$ cat src/rtl/aes_pkg.sv
// AES GF(2^8) helpers shared by the MixColumns datapath.
// Constant multipliers are composed from xtime only, so they map to XOR trees.
package aes_pkg;

  localparam logic [7:0] AES_POLY_RED = 8'h1B;

  typedef logic [7:0]        byte_t;
  typedef logic [3:0][7:0]   column_t;
  typedef logic [127:0]      state_t;

  function automatic byte_t xtime(input byte_t a);
    xtime = {a[6:0], 1'b0} ^ (a[7] ? AES_POLY_RED : 8'h00);
  endfunction

  function automatic byte_t gmul2(input byte_t a);
    gmul2 = xtime(a);
  endfunction

  function automatic byte_t gmul3(input byte_t a);
    gmul3 = xtime(a) ^ a;
  endfunction

  function automatic byte_t gmul9(input byte_t a);
    gmul9 = xtime(xtime(xtime(a))) ^ a;
  endfunction

  function automatic byte_t gmulB(input byte_t a);
    byte_t x2;
    x2    = xtime(a);
    gmulB = xtime(xtime(x2)) ^ x2 ^ a;
  endfunction

  function automatic byte_t gmulD(input byte_t a);
    byte_t x4;
    x4    = xtime(xtime(a));
    gmulD = xtime(x4) ^ x4 ^ a;
  endfunction

  function automatic byte_t gmulE(input byte_t a);
    byte_t x2, x4;
    x2    = xtime(a);
    x4    = xtime(x2);
    gmulE = xtime(x4) ^ x4 ^ x2;
  endfunction

endpackage

$ cat src/rtl/mix_single_column.sv
// One AES column through MixColumns (encrypt_i=1) or InvMixColumns (encrypt_i=0).
// Row 0 is the most significant byte of the 32-bit column.
module mix_single_column
  import aes_pkg::*;
(
  input  logic    encrypt_i,
  input  column_t col_i,
  output column_t col_o
);

  byte_t a0, a1, a2, a3;
  byte_t b0, b1, b2, b3;

  assign a0 = col_i[3];
  assign a1 = col_i[2];
  assign a2 = col_i[1];
  assign a3 = col_i[0];

  always_comb begin
    if (encrypt_i) begin
      b0 = gmul2(a0) ^ gmul3(a1) ^ a2        ^ a3;
      b1 = a0        ^ gmul2(a1) ^ gmul3(a2) ^ a3;
      b2 = a0        ^ a1        ^ gmul2(a2) ^ gmul3(a3);
      b3 = gmul3(a0) ^ a1        ^ a2        ^ gmul2(a3);
    end else begin
      b0 = gmulE(a0) ^ gmulB(a1) ^ gmulD(a2) ^ gmul9(a3);
      b1 = gmul9(a0) ^ gmulE(a1) ^ gmulB(a2) ^ gmulD(a3);
      b2 = gmulD(a0) ^ gmul9(a1) ^ gmulE(a2) ^ gmulB(a3);
      b3 = gmulB(a0) ^ gmulD(a1) ^ gmul9(a2) ^ gmulE(a3);
    end
  end

  assign col_o = {b0, b1, b2, b3};

endmodule

$ cat src/rtl/mix_column.sv
// AES (Inv)MixColumns over a 128-bit state, one registered stage with valid.
// Define MIXCOL_COMB_OUT_EN for a purely combinational, zero-latency variant.
module mix_column
  import aes_pkg::*;
(
  input  logic         clock,
  input  logic         n_rst,
  input  logic         in_valid,
  input  logic         encrypt,
  input  logic [127:0] state_in,
  output logic [127:0] state_out,
  output logic         out_valid
);

  localparam int NUM_COLS = 4;

  state_t mix;

  // Column c occupies bits [127-32c -: 32]; columns never interact.
  for (genvar c = 0; c < NUM_COLS; c++) begin : g_col
    mix_single_column u_col (
      .encrypt_i (encrypt),
      .col_i     (state_in[127-32*c -: 32]),
      .col_o     (mix[127-32*c -: 32])
    );
  end

`ifdef MIXCOL_COMB_OUT_EN
  logic unused_clk_rst;
  assign unused_clk_rst = clock ^ n_rst;
  assign state_out      = mix;
  assign out_valid      = in_valid;
`else
  state_t state_q, state_d;
  logic   out_valid_q, out_valid_d;

  always_comb begin
    state_d     = state_q;
    out_valid_d = in_valid;
    if (in_valid) state_d = mix;
  end

  always_ff @(posedge clock) begin
    if (!n_rst) begin
      state_q     <= '0;
      out_valid_q <= 1'b0;
    end else begin
      state_q     <= state_d;
      out_valid_q <= out_valid_d;
    end
  end

  assign state_out = state_q;
  assign out_valid = out_valid_q;
`endif

endmodule

$ cat config.mk
export PLATFORM = asap7
export DESIGN_NAME = mix_column
export DESIGN_NICKNAME = d
export VERILOG_FILES = /design/src/rtl/aes_pkg.sv /design/src/rtl/mix_single_column.sv /design/src/rtl/mix_column.sv
export SDC_FILE = /design/constraint.sdc
export NUM_CORES = 1
export LEC_CHECK = 0
export BUFFER_PORTS_ARGS = -buffer_cell BUFx4_ASAP7_75t_R
export CAP_MARGIN = 10
export CORE_UTILIZATION = 60
export CORNER = TC
export DETAILED_ROUTE_END_ITERATION = 16
export PLACE_DENSITY = 0.86
export SETUP_SLACK_MARGIN = 50.0
export SLEW_MARGIN = 15
export SYNTH_ARGS = -nofsm -noshare
export SYNTH_HDL_FRONTEND = slang
export SYNTH_HIERARCHICAL = 1
export SYNTH_MINIMUM_KEEP_SIZE = 0
export SYNTH_SLANG_ARGS = --single-unit
$ cat constraint.sdc
# times in ps, capacitances in fF
create_clock -name clock -period 550 [get_ports clock]
set_input_delay 110 -clock clock [delete_from_list [all_inputs] [get_ports clock]]
set_output_delay 110 -clock clock [all_outputs]
set_load 5 [all_outputs]
Word level (Yosys, flattened, before mapping)
Cells that the tools add are included.
Word-level totals
  word-level logic and storage cells: 322
  flip-flop bits (word level): 129
  output and inout port bits: 129
  input port bits: 132
Cells by class
  bitwise operators: 256
  multiplexer cells: 64
Operator list (count)
  bitwise XOR 8 bit: 254
  2-to-1 mux 5 bit: 48
  2-to-1 mux 8 bit: 16
  bitwise XOR 8 x 5 -> 8 bit: 2

Depth between registers and ports, before layout
Gate-level depths: netlist (run 1).
  word-level depth: 12
  gate-level depth with buffers: 10
  depth with buffers taken out: 9

Cells and area by module
Netlist (run 1), hierarchy kept.
By module, submodules not included
  mix_single_column at g_col[1].u_col ...: times used 3, cells each 364, area each 53.756 um^2, sequential area each 0.000 um^2
  mix_column: times used 1, cells each 686, area each 87.028 um^2, sequential area each 37.616 um^2
  mix_single_column at g_col[0].u_col: times used 1, cells each 336, area each 49.966 um^2, sequential area each 0.000 um^2

Worst setup path after synthesis (run 1)
Ideal clock, no wire load.
  path type: input to register
  start point: input state_in[109]
  end point: register state_q[99], in the netlist state_out[99]
  setup slack: 150.4 ps
  data arrival time: 381.7 ps
  data required time: 532.0 ps
  setup time: 18.0 ps
  path buffers: 1
  stages: 10
  path through: BUFx3 XOR2x2 XNOR2x2 XOR2x2 XNOR2x1 XNOR2x1 AO21x1 XNOR2x1 AND2x2 OA21x2
On the way
  word-level cells in the longest chain between the ends: 8
Ends and longest elaborated chain
  start, declared: line mix_column.sv:10  | input logic [127:0] state_in,
  bitwise XOR 8 bit (2 in a row): line aes_pkg.sv:12  | xtime = {a[6:0], 1'b0} ^ (a[7] ? AES_POLY_RED : 8'h00);
  2-to-1 mux 5 bit: line aes_pkg.sv:12
  bitwise XOR 8 bit: line aes_pkg.sv:12
  bitwise XOR 8 bit: line aes_pkg.sv:24  | gmul9 = xtime(xtime(xtime(a))) ^ a;
  bitwise XOR 8 bit (2 in a row): line mix_single_column.sv:29  | b3 = gmulB(a0) ^ gmulD(a1) ^ gmul9(a2) ^ gmulE(a3);
  2-to-1 mux 8 bit: line mix_single_column.sv:20  | if (encrypt_i) begin
  named net mix[99]: line mix_column.sv:17  | state_t mix;
  end signal, assigned: line mix_column.sv:48  | state_q <= state_d;
  end, declared: line mix_column.sv:34  | state_t state_q, state_d;
The timed path passes the listed nets, and every way through them passes these cells.
A chain may end at the register's enable or synchronous reset.

Worst setup path after layout (run 1)
  start point: input state_in[37]
  end point: register state_q[59], in the netlist state_out[59]
On the way
  word-level cells in the longest chain between the ends: 7
Ends and longest elaborated chain
  bitwise XOR 8 bit (2 in a row): line aes_pkg.sv:12
  2-to-1 mux 5 bit: line aes_pkg.sv:12
  bitwise XOR 8 bit: line aes_pkg.sv:12
  bitwise XOR 8 bit: line aes_pkg.sv:24
  bitwise XOR 8 bit: line mix_single_column.sv:26  | b0 = gmulE(a0) ^ gmulB(a1) ^ gmulD(a2) ^ gmul9(a3);
  2-to-1 mux 8 bit: line mix_single_column.sv:20
  named net mix[59]: line mix_column.sv:17
The timed path passes the listed nets, and every way through them passes these cells.

==> results.cfg, run 1 <==
[timing]
period_needed_ps = 356
slew-limit-headroom_pct = 32.1
clock.fmax_mhz = 2810
period_share_pct = 64.8
hold_violations = 0
finalSetupViolCount = 0
fin_skew_ps = 0
setup_tns_ps = 0
slew_violations = 0
rsz0062_at_grt = false
tightest_slew_ps = 217

[floorplan]
rows = 82
dieHeight_um = 24.3
start_util_pct = 60.6
ios = 261
die_width_um = 24.3
core-area_um2 = 493
die_area_um2 = 590

[cells_and_area]
fill_cells = 2102
nets = 2405
multiInputGateArea_um2 = 239
regArea_um2 = 37.6
area_growth_pct = 8.52
layout-drive-gt1-share_pct = 67.9
antennaDiodeCount = 0
fin_cells = 2448
fin_util_pct = 65.7

[grt]
grt_overflow = 0
grt_usage_pct = 12.4
grt_pass1_wl_um = 9100
grt_max_degree = 84
grt_pass1_vias = 16200

[synthesis]
yosysWarnings = 36
syn-cell-area_um2 = 298
syn_avg_cell_area_um2 = 0.141
synth_top_cell_by_area = XNOR2x2
synth_seq_area_share_pct = 12.6
ys_seq_elements = 129
synth.area.top_cells = XNOR2x2, DFFHQNx1, XNOR2x1, XOR2x2, OA21x2
synth_top_area_share_pct = 40.3
synth.distinct_cells = 19
synth_cells = 2114
synth_nets = 2246

[route]
wirelength_um = 5980
drt_pass1_iterations = 4
num_vias = 17300
drc = 0
ant_nets = 0
wl_per_cell_um = 2.44
drtIter0Drc = 200
via_per_inst = 7.05

[worst_setup_path]
cp_common_cell = XNOR2x1
path_buf_inv = 1
cp.arrival_ps = 417
worstSetupEndpointType = flop
crit_cells = 10
crit_family = XOR/XNOR gates
reg2reg_depth = 2
cp_max_fo = 9
path_cells = BUFx4 -> XNOR2x1 -> XOR2x1 -> XNOR2x1 -> XNOR2x1 -> XNOR2x1 -> AO21x1 -> XNOR2x1 -> AND2x4 -> OA21x2
crit_start = state_in[37]
cp_slowest_cell = XNOR2x1
slowest_delay_ps = 45
path_class = primary input to flop
required_ps = 611
worstReg2RegStart = state_out[35]
critPathLaunchType = primary input

[placement]
routabilityCongestion = 0.618
post-dp-hpwl_um = 4890
dp.cells = 2418
io_buffers = 260

[flow_run]
cap_violations = 0

[power_and_ir_drop]
p_leak_nw = 275
peakVddDrop_mv = 3.81
power_density_nw_per_um2 = 8250

[cts]
cts-resized-gates = 0
cts_hold_buf = 0
clkTransAtPathRegs_ps = 12
cts_inserted_buffers = 17
cts.path.max_buffers = 2
htreeDepth = 4
clock_sinks = 129
cts_tree = built
post_cts.repair.setup_buffers = 0
clock_latency_ps = 80
cts-root-buf = BUFx8

[run_status]
status = complete, no violations

[worst_hold_path]
hold_class = flop to flop
min_path_cells = 2
hold_start = state_out[53]
## report_power, final
| group | switching [mW] | internal [mW] |
|---|---|---|
| Sequential | 0.0374 | 0.370 |
| Clock | 0.137 | 0.309 |
| Combinational | 0.728 | 1.09 |
## flip-flops by register name, summed over array words and instances, names as in the netlist
signal,count
state_out,128
out_valid,1
## layout by cell type, fill, tap and decap left out, drive strengths merged
cell | synthesis | layout
AND2 | 212 | 212
AO21 | 79 | 79
BUF | 135 | 302
DFFHQN | 129 | 129
INV | 133 | 136
NAND2 | 27 | 27
NOR2 | 136 | 136
OA21 | 153 | 153
OR2 | 1 | 1
XNOR2 | 952 | 952
XOR2 | 157 | 157
## per-layer routing
metal	global-route usage, %	vias up	part of all wire (%)	routed length (um)
M4	2.48	192	11	631
M2	28.4	9627	35	2120
M5	3.16	0	3.4	203
M3	26.1	1139	51	3030
M7	0	-	0	0
M6	0	0	0	0
M1	-	6297	-	-
## per-stage QoR
stage | hold slack (ps) | total power, mW | setup slack [ps] | cell area (um2)
6_report | 72.3 | 2.67 | 194 | 324
5_1_grt | 74.6 | 2.75 | 193 | 324
4_1_cts | 72.6 | 2.68 | 199 | 324
2_1_floorplan | 70.3 | 2.00 | 150 | 298
3_3_place_gp | 72.1 | 2.20 | 119 | 315
3_5_place_dp | 72.2 | 2.23 | 113 | 315
## synthesized netlist by cell type
cell type  instances
DFFHQNx1         129
NOR2x1           136
BUFx12f            8
AND2x4            41
XNOR2x1          203
BUFx3             24
BUFx2             43
INVx1            133
XNOR2x2          749
XOR2x1            30
AO21x1            75
NAND2x1           27
AND2x2           171
AO21x2             4
BUFx4f            13
XOR2x2           127
OR2x2              1
OA21x2           153
BUFx6f            47
## kinds of logic after synthesis
kind of cell	after synthesis	share of synthesized area, %
AO/OA/AOI/OAI	232	7.57
flip-flops	129	12.6
buffers and inverters	268	7.22
AND/OR/NAND/NOR	376	11.8
XOR/XNOR	1109	60.8
## worst reg2reg max path: cells and delay by family (launching register included)
kind | cells | stage delay [ps]
flops | 1 | 63
compound gates | 1 | 24
simple gates | 1 | 15
## path summary, 6_finish.rpt
check,slack [ps],endpoint
worst max-delay path,194,state_out[59]
worst min register to register,72,state_out[53]
worst min-delay path,72,state_out[53]
worst max register to register,437,state_out[35]
## area by class of cell
cell class / count / area share, %
multi-input combinational: 1717 / 73.9
sequential: 129 / 11.6
timing repair buffer: 275 / 8.70
clock buffer: 27 / 2.45
inverter: 133 / 1.80
tap: 164 / 1.48
clock inverter: 3 / 0.0766
Note: power is estimated with default switching activity, not from simulation.
==> inputs of run 2 (changes only) <==
--- a/config.mk
+++ b/config.mk
@@ -5,12 +5,13 @@
 export SDC_FILE = /design/constraint.sdc
 export NUM_CORES = 1
 export LEC_CHECK = 0
+export ABC_AREA = 1
 export BUFFER_PORTS_ARGS = -buffer_cell BUFx4_ASAP7_75t_R
 export CAP_MARGIN = 10
-export CORE_UTILIZATION = 60
+export CORE_UTILIZATION = 56
 export CORNER = TC
 export DETAILED_ROUTE_END_ITERATION = 16
-export PLACE_DENSITY = 0.86
+export PLACE_DENSITY = 0.83
 export SETUP_SLACK_MARGIN = 50.0
 export SLEW_MARGIN = 15
 export SYNTH_ARGS = -nofsm -noshare
==> constraint.sdc (replaced) <==
# times in ps, capacitances in fF
create_clock -name clock -period 290 [get_ports clock]
set_input_delay 58 -clock clock [delete_from_list [all_inputs] [get_ports clock]]
set_output_delay 58 -clock clock [all_outputs]
set_load 5 [all_outputs]
==> run 2 against run 1 <==
  * Global-route usage grew 2.9 points
  * Register-to-register slack worse by 290 ps
  * Clock power is 85% higher
  * Combinational power rose to 2.6 times the previous value
  * Via count increased by 69%
  * Hold slack lost 62 ps
  * Sequential power grew 63%
  * Critical path type unchanged
  * Largest power group unchanged
==> results.cfg, run 2 <==
[timing]
rsz0062_at_grt = true
clock.fmax_mhz = 3870
period_needed_ps = 258
finalSetupViolCount = 0
period_share_pct = 89.0
hold_violations = 0
fin_skew_ps = 0
slew-limit-headroom_pct = 43.6
slew_violations = 0
tightest_slew_ps = 181
setup_ws_ps = 31.9
hold_slack_ps = 10.1

[cells_and_area]
layout_common_cells = XOR2x2, BUFx3, NOR2x1, OAI21x1, XNOR2x2
nets = 3959
fin_cells = 4081
antennaDiodeCount = 0
area_growth_pct = 29.1
largest_reg_flops = 128
mostFrequentLayoutCell = XOR2x2
final_area_um2 = 496
layout-drive-gt1-share_pct = 67.0

[floorplan]
core-area_um2 = 677
ios = 261
die_width_um = 28.2
rows = 96
dieHeight_um = 28.2
start_util_pct = 56.7
die_area_um2 = 795

[synthesis]
ys_seq_elements = 129
yosysWarnings = 36
synth_cells = 2950
synth_flop_cell = DFFHQNx1
synth_top_area_share_pct = 43.1
synth.distinct_cells = 33
synth.area.top_cells = XOR2x2, DFFHQNx1, NOR2x1, XNOR2x2, OAI21x1
synth_nets = 3082
syn_avg_cell_area_um2 = 0.130
syn-cell-area_um2 = 384
synth.most_common_cell = XOR2x2
synth_seq_area_share_pct = 9.78
ys_top_cells_by_count = XOR2x2, NOR2x1, INVx1, OAI21x1, NAND2x1
synth_top_cell_by_area = XOR2x2
ys_async_sr_fraction_pct = 0

[worst_setup_path]
required_ps = 355
cp.arrival_ps = 323
path_class = primary input to flop
worstSetupEndpointType = flop
cp_max_fo = 5
reg2reg_depth = 5
critPathLaunchType = primary input

[cts]
cts.path.max_buffers = 2
cts_tree = built
cts_hold_buf = 0
clkTransAtPathRegs_ps = 14
htreeDepth = 4
clock_sinks = 129
cts-root-buf = BUFx8
cts_inserted_buffers = 17
clock_latency_ps = 80

[power_and_ir_drop]
power_density_nw_per_um2 = 12400
fin_total_pwr_mw = 6.15
combPwrFrac_pct = 75.8
p_int_mw = 3.76
pwr-share-seq_pct = 10.8
switching_share_pct = 38.9
peakVddDrop_mv = 7.14
power.switching_mw = 2.39
p_leak_nw = 424
clkPwrFrac_pct = 13.5

[grt]
grt_max_degree = 49
grt_pass1_wl_um = 15300
grt_usage_pct = 15.3
grt_pass1_vias = 27300
grt_overflow = 0

[route]
wl_per_cell_um = 2.65
drtIter0Drc = 242
num_vias = 29200
wirelength_um = 10800
via_per_inst = 7.15
drc = 0
ant_nets = 0
drt_pass1_iterations = 4

[placement]
dpl-instance-area_um2 = 460
dp.cells = 3898
dp_slack_ps = -61.4
post-dp-hpwl_um = 8250
routabilityCongestion = 0.637
io_buffers = 260

[run_status]
status = complete, no violations

[worst_hold_path]
min_path_cells = 3
hold_class = primary input to flop

[flow_run]
cap_violations = 0
## run 2: changes by cell type after synthesis, sizes merged, moves of 33 or more
cell | before | now
XOR2 | 157 | 1070
XNOR2 | 952 | 190
NOR2 | 136 | 388
OAI21 | 0 | 215
AND2 | 212 | 19
NAND2 | 27 | 196
INV | 133 | 267
OA21 | 153 | 63
AOI21 | 0 | 66
AO22 | 0 | 49
BUF | 135 | 168
## run 2: worst max-delay path, stage by stage
cell	delay (ps)
BUFx12f	13
BUFx4f	21
XNOR2x2	43
XOR2x2	39
INVx1	17
BUFx3	23
NOR2x1	13
OAI21x1	13
NAND2x1	20
OAI21x1	14
OAI21x1	17
NOR2x1	13
NOR2x1	12
## run 2: power by group through the flow
stage | logic [mW] | registers, mW | clock network (mW)
floorplan | 3.57 | 0.665 | 0
global placement | 4.29 | 0.667 | 0
detailed placement | 4.36 | 0.668 | 0
CTS | 4.50 | 0.659 | 0.833
global route | 4.78 | 0.665 | 0.855
finish | 4.66 | 0.663 | 0.827
## run 2: worst paths after layout
check / startpoint / endpoint / slack [ps]
hold / removal: n_rst / state_out[59] / 10
setup reg to reg: state_out[100] / state_out[100] / 151
setup / recovery: state_in[46] / state_out[52] / 32
hold reg to reg: state_out[49] / state_out[49] / 69
## run 2: cell type report
class	instances	area (um2)
Fill cell	2570	181
Clock inverter	10	2.42
Tap cell	241	7.03
Timing Repair Buffer	1026	110
Sequential cell	129	37.6
Clock buffer	22	6.71
Inverter	267	13.3
Multi-Input combinational cell	2386	320
## run 2: cells by family (layout without fill, tap and decap cells)
family	Yosys count	in the layout	share of synthesized area, %
simple gates	634	634	15.0
xor+xnor	1260	1260	52.7
flops	129	129	9.78
buf+inv	435	1325	7.70
compound gates	492	492	14.8
## run 2: layer usage
layer  wire length [um]  global-route usage (%)  vias to the layer above  share of wire, %
M4                 1170                    3.71                      344                11
M1                    -                       -                    10700                 -
M3                 5800                    34.4                     2090                53
M2                 3470                    31.9                    16000                32
M5                  389                    3.61                        8               3.6
M7                    4                       0                        -             0.037
M6                    3                       0                        6             0.028
## run 2: metrics by stage
stage | setup TNS [ps] | util [%]
global route | 0 | 73.3
global placement | -4820 | 67.9
detailed placement | -5231 | 67.9
finish | 0 | 73.3
floorplan | -1737 | -
CTS | 0 | 71.4
## run 2: timing repair
action	CTS	global route
endpoints found under the setup margin	219	137
pin swaps	271	292
gates cloned	0	0
resized for setup	331	157
setup buffers	81	70
